--- src/rtl/scroll_pkg.sv ---
// scroll_pkg: shared constants and lane direction encoding for the lane scroller
package scroll_pkg;
    localparam int SPAN = 640;
    localparam int PERIOD = 100000;
    localparam int MIN_PERIOD = 20000;
    localparam int SPEEDUP_SHIFT = 8;
    typedef enum logic {DIR_RIGHT = 1'b0, DIR_LEFT = 1'b1} dir_e;
endpackage

--- src/rtl/scroll_tick_gen.sv ---
// scroll_tick_gen: score-scaled move-tick prescaler with a floor on the period
module scroll_tick_gen #(
    parameter int SCORE_W = 7,
    parameter int CTR_W = 18,
    parameter int PERIOD = scroll_pkg::PERIOD,
    parameter int SPEEDUP_SHIFT = scroll_pkg::SPEEDUP_SHIFT,
    parameter int MIN_PERIOD = scroll_pkg::MIN_PERIOD
) (
    input  logic               clk,
    input  logic               reset,
    input  logic               enable,
    input  logic [SCORE_W-1:0] score,
    output logic               tick_next
);
    localparam int EW = CTR_W + 1;
    logic [CTR_W-1:0] ctr;
    logic [EW-1:0] diff, eff;
    // the extra top bit of diff is the sign: a huge score drives it negative
    assign diff = EW'(PERIOD) - (EW'(score) << SPEEDUP_SHIFT);
    assign eff = (diff[EW-1] || diff < EW'(MIN_PERIOD)) ? EW'(MIN_PERIOD) : diff;
    assign tick_next = enable && ({1'b0, ctr} >= eff - EW'(1));
    always_ff @(posedge clk) begin
        if (reset)
            ctr <= '0;
        else if (enable)
            ctr <= tick_next ? '0 : ctr + CTR_W'(1);
    end
endmodule

--- src/rtl/scroll_lanes.sv ---
// scroll_lanes: N independent wrap-around lane position counters on one shared move tick
module scroll_lanes #(
    parameter int N_LANES = 4,
    parameter int POS_W = 10,
    parameter int SPAN = scroll_pkg::SPAN,
    parameter int STEP_W = 3,
    parameter int SCORE_W = 7,
    parameter int CTR_W = 18,
    parameter int PERIOD = scroll_pkg::PERIOD,
    parameter int SPEEDUP_SHIFT = scroll_pkg::SPEEDUP_SHIFT,
    parameter int MIN_PERIOD = scroll_pkg::MIN_PERIOD
) (
    input  logic                      clk,
    input  logic                      reset,
    input  logic                      enable,
    input  logic [SCORE_W-1:0]        score,
    input  logic [N_LANES*STEP_W-1:0] lane_step,
    input  logic [N_LANES-1:0]        lane_dir,
    output logic [N_LANES*POS_W-1:0]  h_pos,
    output logic                      tick,
    output logic [N_LANES-1:0]        wrap
);
    localparam logic [POS_W:0] SPAN_X = (POS_W+1)'(SPAN);
    logic tick_next;
    logic [POS_W-1:0] pos [N_LANES];
    logic [POS_W-1:0] pos_nxt [N_LANES];
    logic [N_LANES-1:0] lane_wrap;

    scroll_tick_gen #(
        .SCORE_W(SCORE_W),
        .CTR_W(CTR_W),
        .PERIOD(PERIOD),
        .SPEEDUP_SHIFT(SPEEDUP_SHIFT),
        .MIN_PERIOD(MIN_PERIOD)
    ) u_tick (
        .clk(clk),
        .reset(reset),
        .enable(enable),
        .score(score),
        .tick_next(tick_next)
    );

    for (genvar g = 0; g < N_LANES; g++) begin : g_lane
        logic [POS_W:0] p, s, sum;
        logic left;
        assign p = {1'b0, pos[g]};
        assign s = (POS_W+1)'(lane_step[g*STEP_W +: STEP_W]);
        assign sum = p + s;
        assign left = lane_dir[g] == scroll_pkg::DIR_LEFT;
        // wrapping keeps the overshoot, so motion stays smooth across the seam
        assign lane_wrap[g] = left ? (p < s) : (sum >= SPAN_X);
        assign pos_nxt[g] = left ? (lane_wrap[g] ? POS_W'(p + SPAN_X - s) : POS_W'(p - s))
                                 : (lane_wrap[g] ? POS_W'(sum - SPAN_X) : POS_W'(sum));
        assign h_pos[g*POS_W +: POS_W] = pos[g];
    end

    always_ff @(posedge clk) begin
        if (reset) begin
            tick <= 1'b0;
            wrap <= '0;
            for (int i = 0; i < N_LANES; i++) pos[i] <= '0;
        end else begin
            tick <= tick_next;
            wrap <= tick_next ? lane_wrap : '0;
            if (tick_next)
                for (int i = 0; i < N_LANES; i++) pos[i] <= pos_nxt[i];
        end
    end
endmodule

--- config.mk ---
export PLATFORM = ihp-sg13g2
export DESIGN_NAME = scroll_lanes
export DESIGN_NICKNAME = d
export VERILOG_FILES = /design/src/rtl/scroll_pkg.sv /design/src/rtl/scroll_tick_gen.sv /design/src/rtl/scroll_lanes.sv
export SDC_FILE = /design/constraint.sdc
export NUM_CORES = 1
export LEC_CHECK = 0
export ABC_AREA = 1
export ABC_CLOCK_PERIOD_IN_PS = 1570
export BUFFER_PORTS_ARGS = -buffer_cell sg13g2_buf_2
export CAP_MARGIN = 5
export CORE_MARGIN = 20
export CORE_UTILIZATION = 53
export CTS_CLUSTER_DIAMETER = 30
export DETAILED_ROUTE_END_ITERATION = 10
export PLACE_DENSITY = 0.84
export SLEW_MARGIN = 20
export SYNTH_ARGS = -nofsm -noshare
export SYNTH_HDL_FRONTEND = slang
export SYNTH_HIERARCHICAL = 1
export SYNTH_SLANG_ARGS = --single-unit
--- constraint.sdc ---
create_clock -name clk -period 1.57 [get_ports clk]
set_input_delay 0.0785 -clock clk [delete_from_list [all_inputs] [get_ports clk]]
set_output_delay 0.0785 -clock clk [all_outputs]
set_load 0.1 [all_outputs]
[Word-level counts from Yosys, hierarchy flattened]
Memories as Yosys holds them, arrays and structs flattened.
Cells that the tools add are included.
Word-level totals
  register bits after elaboration: 23
  RAM bits: 40
  bits of input ports: 26
  output and inout port bits: 45
  logic and storage cells: 72
  memories kept: 1
Cells by class
  $add $sub $neg: 23
  order comparisons: 10
  mux-type cells: 27
  bitwise operators: 5
  reduce and logical (&&, ||, !) cells: 3
Memory list
  pos: depth 4, width 10, read ports 4, clocked after Yosys merged registers in 0, write ports 4, RTL line scroll_lanes.sv:25  | logic [POS_W-1:0] pos [N_LANES];
Operators with widths (count)
  2-to-1 mux 10 bit: 16
  subtractor 10 x 3 -> 10 bit: 8
  adder 10 x 3 -> 11 bit: 4
  >= comparator 11 x 10 -> 1 bit (second input constant): 4
  adder 10 bit (second input constant): 4
  less-than comparator 10 x 3 -> 1 bit: 4
  subtractor 10 bit (second input constant): 4
  >= comparator 18 x 19 -> 1 bit: 1
  less-than comparator 19 x 15 -> 1 bit (second input constant): 1
  2-to-1 mux 19 bit: 1
  subtractor 19 x 1 -> 19 bit (second input constant): 1
  adder 18 x 1 -> 18 bit (second input constant): 1
  2-to-1 mux 18 bit: 1
  subtractor 17 x 15 -> 18 bit (first input constant): 1
  2-to-1 mux 1 bit: 9
  bitwise OR 1 bit: 4
  OR reduction 2 bit: 1
  logical AND 1 bit: 1
  logical OR 1 bit: 1
  inverter 1 bit: 1

[Longest topological paths before layout]
Gate-level depths: netlist of run 1.
  depth after elaboration: 11
  depth in mapped cells: 22
  gate-level depth less buffers: 22

[By module]
Netlist of run 1, hierarchy kept.
By module, submodules not included
  scroll_lanes: instances 1, cells an instance 498, area each 6214.1 um^2, seq. area each 2204.5 um^2
  scroll_tick_gen: instances 1, cells an instance 174, area each 2191.8 um^2, seq. area each 881.8 um^2

[Worst setup path before layout of run 1]
No wires, ideal clock.
  path type: reg2reg
  start: mem pos[1][1]
  end: mem pos[1][8]
  setup time: 0.120 ns
  arrival: 1.683 ns
  required time: 1.450 ns
  setup slack: -0.232 ns
  stages on the path, launching flop included: 14
  buffers on the path: 0
  period minus slack after synthesis: 1.802 ns
  path through: dfrbpq_1 > xor2_1 > nand2_1 > nand2_2 > nand2_2 > a21oi_2 > nand4_1 > nand2b_1 > xnor2_1 > xor2_1 > nand2_2 > nand2_2 > nand2_2 > nand2_2
RTL lines (RTL line)
  start, declared: scroll_lanes.sv:25

==> qor.yml, run 1 <==
critical_path:
  r2r_end: "pos[1][5]"
  cp_max_fo: 6
  worstSetupStartpointType: "flop"
  ff2ff_path_depth: 22
  crit_arrival_ns: 2.03
  worstSetupPathType: "reg2reg"
  worstSetupEndpointType: "flop"
  crit_start: "u_tick/ctr[6]"
  worstPathRequired_ns: 1.77
  r2r_slack_ns: -0.26
  worstReg2RegStart: "u_tick/ctr[6]"
synthesis:
  ys_seq_area_frac: 0.367
  ys_types: 35
  avgSynthCellArea_sq_um: 12.5
  synthTopCellsByArea: "dfrbpq_1 37%, nand2_1 10%, o21ai_1 6.4%"
  synthCells: 672
  ys_seq_elements: 63
  yosys.area.top_type: "dfrbpq_1"
  synth_mux_area_frac: 0
  yosys.area.top_type_share: 0.367
  synth_xor_area_frac: 0.0622
  synth_compound_area_frac: 0.141
  synth_comb_area_leader: "simple AND/OR/NAND/NOR gates"
  yosysWarnings: 4
  synthSimpleGateAreaFrac: 0.346
  netlist_area_sq_um: 8410
place:
  postPlaceCellArea_sq_um: 9910
  place_congestion: 0.523
  dp_hpwl_um: 13900
  portBuffers: 70
  dp_cells: 849
hold_path:
  hold_depth: 3
  hp-start: "lane_dir[3]"
  hold_class: "in2reg"
  holdPathEnd: "pos[3][3]"
global_route:
  grt_usage: 0.0919
  grt-ovfl-total: 0
  grt_pass1_wl_um: 30300
  antenna_found_initial: 0
  grt_start_max_net_pins: 17
  grt_pass1_vias: 4851
power:
  cellPowerDensity_nw_per_um2: 332
  ir_worst_vdd_mv: 16.2
  power.leakage_nw: 322
  total_power_w: 0.00385
timing:
  tightest_slew_ns: 0.290
  final-hold-violation-count: 0
  period_needed_ns: 1.83
  period_share: 1.16
  finalSetupViolations: 45
  relSlewSlack: 0.884
  fmax_ghz: 0.548
  rsz0062_at_grt: "true"
  skew_ns: 0.00636
  drv_fanout: 1
  hold_ws_ns: 0.0398
  slew_violations: 0
  fin_ws_ns: -0.256
layout:
  final_area_sq_um: 11600
  drive_above_1_share: 0.269
  area_growth_pct: 38.1
  antenna_cells: 0
  instances_no_fill: 941
  final_common_cell: "buf_1"
  final_cell_mix: "102 x buf_1, 96 x nand2_1, 79 x buf_2"
  fin_nets: 955
drt:
  drc: 0
  dr_wl_metal4_um: 2450
  ant_nets: 0
  routedWlPerCell_um: 23.4
  vias: 5632
  routed_wl_um: 22000
  highest_layer: "Metal5"
  drt-metal2-wl_um: 11700
  dr.pass1.iters: 5
  vias_per_cell: 5.99
  wl_metal3_um: 7870
  drt_iter0_markers: 518
floorplan:
  io_pins: 71
  die_w_um: 166
  die_y_um: 166
  tap_cells: 0
  core_sq_um: 15200
  die_area_sq_um: 27500
  rows: 32
  start_util: 0.553
flow_run:
  maxCapViolCount: 0
cts:
  htreeDepth: 4
  ctsLongestPathBuffers: 2
  clock-sinks: 63
  clockRootBuffer: "buf_4"
  cts_tree: "built"
  insertion_delay_ns: 0.33
  cts_buffers: 17
  clk_pin_slew_ns: 0.03
status:
  violations: "fanout limit, setup timing"
  status: "finished with violations"
worst max path at each step:
stage	to	slack [ns]	cells after the start
3_5_place_dp	pos[3][2]	-0.22	20
5_1_grt	pos[0][8]	-0.39	23
6_report	pos[1][5]	-0.26	22
3_3_place_gp	pos[3][2]	-0.14	20
4_1_cts	pos[1][9]	-0.09	21
2_1_floorplan	pos[1][8]	-0.04	13
Yosys cell counts, drive strengths merged:
cell and instances:
a21oi 59, inv 90, a22oi 5, xor2 12, nor2b 29, nor4 4, xnor2 24, and2 4
tiehi 2, and3 7, nand3b 1, o21ai 59, nor3 20, nand4 12, nand2 142, or3 1
a21o 2, buf 20, nor2 58, nand3 37, a221oi 1, nand2b 20, dfrbpq 63
metrics by stage:
step	worst slack, ns	TNS [ns]	utilization
after global routing	-0.388	-14.15	0.763
after global placement	-0.143	-4.10	0.651
after CTS	-0.0901	-2.09	0.706
after floorplan	-0.0380	-0.0380	-
after detailed placement	-0.217	-7.27	0.651
final	-0.256	-7.63	0.763
where the power goes:
| part | total [W] | switching [W] | internal, W |
|---|---|---|---|
| Combinational | 0.000301 | 0.000187 | 0.000114 |
| Sequential | 0.00218 | 0.00000216 | 0.00218 |
| Clock | 0.00137 | 0.000507 | 0.000862 |
sequential cells by signal (all words and copies together) (netlist names):
signal      count
wrap            4
u_tick/ctr     18
pos            40
tick            1
kinds of logic (layout without fill, tap and decap cells):
group | after synthesis | after routing
other | 2 | 63
AND/OR/NAND/NOR | 335 | 335
XOR/XNOR | 36 | 36
buffers and inverters | 110 | 318
AO/OA/AOI/OAI | 126 | 126
flip-flops | 63 | 63
per-layer routing:
| layer | track usage | vias up |
|---|---|---|
| Metal5 | 0 | - |
| Metal4 | 0.00520 | 6 |
| Metal3 | 0.122 | 431 |
| Metal2 | 0.257 | 2517 |
| Metal1 | - | 2678 |
what timing repair did:
item	4_1_cts	5_1_grt
hold endpoints to repair	4	2
setup buffers	21	42
endpoints found under the setup margin	44	62
hold buffers	3	2
gates resized for setup	32	94
pin swaps	31	51
cell type report:
cell class | count | area (sq um)
clock buffer | 30 | 486
clock inverter | 1 | 5.44
fill | 638 | 3600
inverter | 90 | 524
multi-input combinational | 497 | 4870
sequential | 63 | 3120
tie | 63 | 457
timing repair buffer | 197 | 2140
worst max-delay path, cell delays in order (launching register included):
cell      delay (ns)
dfrbpq_2        0.19
nor2_2          0.09
nand2_2         0.06
nor2_2          0.06
nand3_1         0.12
nor2_2          0.09
nand2_2         0.06
nor2_2          0.07
nand2_2         0.05
nor2_2          0.04
nor2b_1         0.04
nand2_1         0.04
nand2_1         0.06
nand2_2         0.04
nand2_2         0.07
inv_4           0.05
inv_4           0.04
nor2_2          0.09
buf_2           0.13
buf_8           0.09
buf_16          0.07
o21ai_1         0.05
o21ai_1         0.09
No activity file was read; power rests on OpenSTA's default activity.
==> inputs of run 2 (changes only) <==
- GPL_TIMING_DRIVEN: unset -> 0
- REMOVE_ABC_BUFFERS: unset -> 1
==> run 2 against run 1 <==
Effect of this change: the flow still finishes with violations (fanout limit, setup timing); register-to-register slack got worse by 0.15 ns; non-clock buffer count is 59 lower; global-route usage fell by 0.38 points.
==> qor.yml, run 2 (synthesis results as in run 1) <==
status:
  status: "finished with violations"
  violations: "fanout limit, setup timing"
critical_path:
  slowest_stage: "dfrbpq_2"
  r2r_end: "pos[1][9]"
  critical-path-top-delay-family: "simple AND/OR/NAND/NOR gates"
  crit_top_cell: "nand2_1"
  worstPathRequired_ns: 1.77
  path_buf_inv: 9
  crit_arrival_ns: 2.18
  cpPeakStageDelay_ns: 0.20
  worstSetupPathType: "reg2reg"
  worstReg2RegStart: "u_tick/ctr[7]"
  worstSetupEndpointType: "flop"
  worstSetupStartpointType: "flop"
  cp_max_fo: 6
  ff2ff_path_depth: 25
  r2r_slack_ns: -0.41
layout:
  antenna_cells: 0
  drive_above_1_share: 0.235
  largest-register: "pos"
  largest_register_ffs: 40
  final_common_cell: "nand2_1"
  fillers: 695
  fin_nets: 896
  area_growth_pct: 30.2
  final_cell_mix: "107 x nand2_1, 80 x inv_1, 74 x buf_2"
  instances_no_fill: 869
  reg.largest.list: "pos x40, u_tick/ctr x18, wrap x4"
timing:
  period_needed_ns: 1.98
  relSlewSlack: 0.886
  period_share: 1.26
  rsz0062_at_grt: "true"
  fmax_ghz: 0.506
  tightest_slew_ns: 0.286
  slew_violations: 0
  final-hold-violation-count: 0
  finalSetupViolations: 60
  skew_ns: 0.00398
  drv_fanout: 1
  fin_ws_ns: -0.408
floorplan:
  die_y_um: 166
  rows: 32
  start_util: 0.553
  io_pins: 71
  core_sq_um: 15200
  die_w_um: 166
  die_area_sq_um: 27500
  tap_cells: 0
place:
  portBuffers: 70
  dp_cells: 804
  place_congestion: 0.517
  dp_hpwl_um: 13500
  pre_cts_ws_ns: -1.59
drt:
  drt_iter0_markers: 374
  drc: 0
  drt-metal2-wl_um: 10500
  dr_wl_metal4_um: 1410
  routed_wl_um: 18900
  dr.pass1.iters: 4
  vias_per_cell: 5.84
  wl_metal3_um: 7040
  vias: 5075
  ant_nets: 0
  routedWlPerCell_um: 21.8
power:
  power.leakage_nw: 347
  ir_worst_vdd_mv: 12.8
  cellPowerDensity_nw_per_um2: 338
global_route:
  grt_start_max_net_pins: 17
  grt_pass1_wl_um: 28500
  antenna_found_initial: 0
  grt_pass1_vias: 4630
  grt-ovfl-total: 0
  grt_usage: 0.0881
cts:
  cts_buffers: 17
  ctsLongestPathBuffers: 2
  clk_pin_slew_ns: 0.03
  cts_tree: "built"
  htreeDepth: 4
  clockRootBuffer: "buf_4"
  clock-sinks: 63
  insertion_delay_ns: 0.33
hold_path:
  hold_depth: 4
  hold_class: "in2reg"
  hp-start: "lane_step[0]"
  holdPathEnd: "pos[0][0]"
flow_run:
  maxCapViolCount: 0
==> run 2: power by group <==
group	switching, W	internal (W)	total [W]
logic	0.000171	0.000118	0.000289
registers	0.00000211	0.00218	0.00218
clock network	0.000466	0.000768	0.00123
==> run 2: layout make-up <==
class | instances | area (sq um) | area share
multi-input combinational | 497 | 4750 | 0.434
tie | 63 | 457 | 0.0418
timing repair buffer | 138 | 1700 | 0.155
inverter | 90 | 539 | 0.0492
clock inverter | 1 | 5.44 | 0.000497
sequential | 63 | 3100 | 0.283
clock buffer | 17 | 392 | 0.0358
==> run 2: per-stage QoR <==
step	util	instance area, sq um	hold WS (ns)	TNS [ns]	power [W]
6_report	0.720	10900	0.0304	-14.32	0.00370
5_1_grt	0.720	10900	0.0248	-23.08	0.00383
4_1_cts	0.687	10500	0.0167	-10.40	0.00370
3_5_place_dp	0.621	9440	0.270	-47.35	0.00244
3_3_place_gp	0.611	9290	0.262	-46.96	0.00242
2_1_floorplan	-	8650	0.136	-14.31	0.00236
==> run 2: worst register-to-register path, stage by stage (launching register included) <==
cell      delay [ns]
dfrbpq_2        0.20
buf_1           0.10
inv_1           0.07
o21ai_1         0.13
nand3_1         0.09
nand2_1         0.05
nand2_1         0.05
nand2_1         0.04
nand2_1         0.04
nand2_1         0.03
nand3_1         0.08
nand2_1         0.06
nand2_2         0.06
nand2_2         0.04
nand2_2         0.07
inv_4           0.05
buf_16          0.07
buf_16          0.06
inv_8           0.02
nor2_2          0.09
buf_8           0.11
inv_8           0.03
buf_16          0.08
a221oi_1        0.08
nand2_1         0.08
o21ai_1         0.04
==> run 2: worst max-delay path by stage <==
stage,from,endpoint,cells past startpoint
after floorplan,u_tick/ctr[0],pos[1][9],20
after global placement,score[0],pos[1][9],20
after detailed placement,score[0],pos[1][9],25
after CTS,u_tick/ctr[4],pos[1][9],26
after global routing,u_tick/ctr[7],pos[1][9],25
final,u_tick/ctr[7],pos[1][9],25
==> run 2: metal layers <==
layer	part of all wire	global-route usage
Metal3	0.37	0.123
Metal2	0.55	0.241
Metal4	0.075	0.00341
Metal5	0.00037	0
==> run 2: timing repair <==
action                                  in CTS  in global routing
hold buffers                                 4                  0
hold endpoints to repair                     4                  0
setup buffers                               27                 24
pin swaps                                   28                 25
endpoints found under the setup margin      61                 61
resized for setup                           68                 49
==> inputs of run 3 (changes only) <==
- SETUP_SLACK_MARGIN: unset -> 0.05
==> run 3 against run 2 <==
Effect of this change: the run still ends with fanout limit, setup timing unresolved; sequential share of layout area about the same; sequential power about the same; non-clock buffer count decreased by 1; largest power group unchanged.
==> qor.yml, run 3 (synthesis results as in run 1) <==
status:
  status: "finished with violations"
  violations: "fanout limit, setup timing"
layout:
  final_common_cell: "nand2_1"
  area_growth_pct: 30.3
  drive_above_1_share: 0.238
  reg.largest.list: "pos x40, u_tick/ctr x18, wrap x4"
  antenna_cells: 0
  fin_nets: 895
  instances_no_fill: 868
  largest-register: "pos"
  final_cell_mix: "107 x nand2_1, 80 x inv_1, 75 x buf_2"
  largest_register_ffs: 40
floorplan:
  die_w_um: 166
  die_area_sq_um: 27500
  tap_cells: 0
  rows: 32
  die_y_um: 166
  io_pins: 71
  core_sq_um: 15200
  start_util: 0.553
drt:
  routedWlPerCell_um: 22.0
  drc: 0
  drt_iter0_markers: 361
  vias_per_cell: 5.86
  vias: 5083
  ant_nets: 0
  routed_wl_um: 19100
  dr.pass1.iters: 4
critical_path:
  r2r_slack_ns: -0.37
  path_buf_inv: 10
  worstSetupEndpointType: "flop"
  path_cells: "buf_1 -> inv_1 -> o21ai_1 -> nand3_1 -> nand2_1 -> nand2_1 -> nand2_1 -> nand2_1 -> nand2_1 -> nand3_1 -> nand2_1 -> nand2_2 -> nand2_2 -> nand2_2 -> inv_4 -> buf_16 -> buf_16 -> inv_8 -> nor2_2 -> buf_8 -> inv_8 -> buf_1 -> buf_16 -> nor2_1"
  worstPathRequired_ns: 1.77
  cp_max_fo: 3
  slowest_stage: "dfrbpq_2"
  crit_arrival_ns: 2.13
  worstSetupPathType: "reg2reg"
  cpPeakStageDelay_ns: 0.20
  worstSetupStartpointType: "flop"
  critical-path-top-delay-family: "simple AND/OR/NAND/NOR gates"
  crit_top_cell: "nand2_1"
place:
  dp_cells: 804
  place_congestion: 0.517
  portBuffers: 70
  dp_hpwl_um: 13500
power:
  ir_worst_vdd_mv: 12.8
  cellPowerDensity_nw_per_um2: 338
  total_power_w: 0.00371
  power.leakage_nw: 347
global_route:
  grt_pass1_wl_um: 28500
  grt_start_max_net_pins: 17
  antenna_found_initial: 0
  grt_usage: 0.0883
  grt_pass1_vias: 4633
  grt-ovfl-total: 0
timing:
  tightest_slew_ns: 0.260
  setup_tns_ns: -11.90
  relSlewSlack: 0.896
  hold_ws_ns: 0.0318
  slew_violations: 0
  drv_fanout: 1
  skew_ns: 0.00361
  fmax_ghz: 0.517
  rsz0062_at_grt: "true"
  finalSetupViolations: 45
  fin_ws_ns: -0.366
  period_needed_ns: 1.94
  final-hold-violation-count: 0
  period_share: 1.23
cts:
  ctsLongestPathBuffers: 2
  htreeDepth: 4
  cts_buffers: 17
  clock-sinks: 63
  cts_tree: "built"
  insertion_delay_ns: 0.33
  clockRootBuffer: "buf_4"
  clk_pin_slew_ns: 0.03
flow_run:
  maxCapViolCount: 0
hold_path:
  hold_class: "in2reg"
run 3: cell types whose count changed in the layout (fill, tap and decap cells not counted), sizes merged:
cell  before  now
buf      151  150
run 3: layout make-up:
| class | instances | area (sq um) |
|---|---|---|
| Tie cell | 63 | 457 |
| Clock buffer | 17 | 392 |
| Clock inverter | 1 | 5.44 |
| Inverter | 90 | 539 |
| Sequential cell | 63 | 3100 |
| Multi-Input combinational cell | 497 | 4760 |
| Fill cell | 697 | 4260 |
| Timing Repair Buffer | 137 | 1700 |
run 3: path summary, 6_finish.rpt:
check	end	startpoint	depth (start not counted)
setup / recovery	wrap[2]	u_tick/ctr[7]	24
hold / removal	pos[0][0]	lane_step[0]	4
setup reg to reg	wrap[2]	u_tick/ctr[7]	24
hold reg to reg	u_tick/ctr[17]	u_tick/ctr[17]	2
run 3: repair_timing:
| item | CTS | global route |
|---|---|---|
| gates cloned | 0 | 0 |
| pin swaps | 28 | 26 |
| hold endpoints to repair | 4 | 0 |
| endpoints found under the setup margin | 61 | 62 |
| hold buffers | 4 | 0 |
| resized for setup | 70 | 48 |
| setup buffers | 28 | 22 |
run 3: power by group:
part | internal [W] | switching (W)
Sequential | 0.00218 | 0.00000215
Clock | 0.000768 | 0.000464
Combinational | 0.000120 | 0.000174
run 3: worst reg2reg max path: stages, from the launching register on:
cell and delay, ns:
dfrbpq_2 0.20, buf_1 0.10, inv_1 0.07, o21ai_1 0.12, nand3_1 0.09, nand2_1 0.05
nand2_1 0.05, nand2_1 0.04, nand2_1 0.04, nand2_1 0.03, nand3_1 0.06, nand2_1 0.06
nand2_2 0.05, nand2_2 0.03, nand2_2 0.07, inv_4 0.05, buf_16 0.07, buf_16 0.06
inv_8 0.02, nor2_2 0.09, buf_8 0.11, inv_8 0.03, buf_1 0.11, buf_16 0.10
nor2_1 0.07
run 3: per-layer routing:
layer,vias to the layer above,wire length (um),track usage,share of wire
Metal2,2238,10500,0.241,0.55
Metal1,2557,-,-,-
Metal4,4,1420,0.00471,0.074
Metal5,-,12,0,0.00063
Metal3,284,7160,0.122,0.37
run 3: per-stage QoR:
step / utilization / cell area [sq um] / worst slack, ns
2_1_floorplan: - / 8650 / -0.681
3_3_place_gp: 0.611 / 9290 / -1.73
6_report: 0.720 / 11000 / -0.366
4_1_cts: 0.689 / 10500 / -0.332
5_1_grt: 0.720 / 11000 / -0.503
3_5_place_dp: 0.621 / 9440 / -1.59
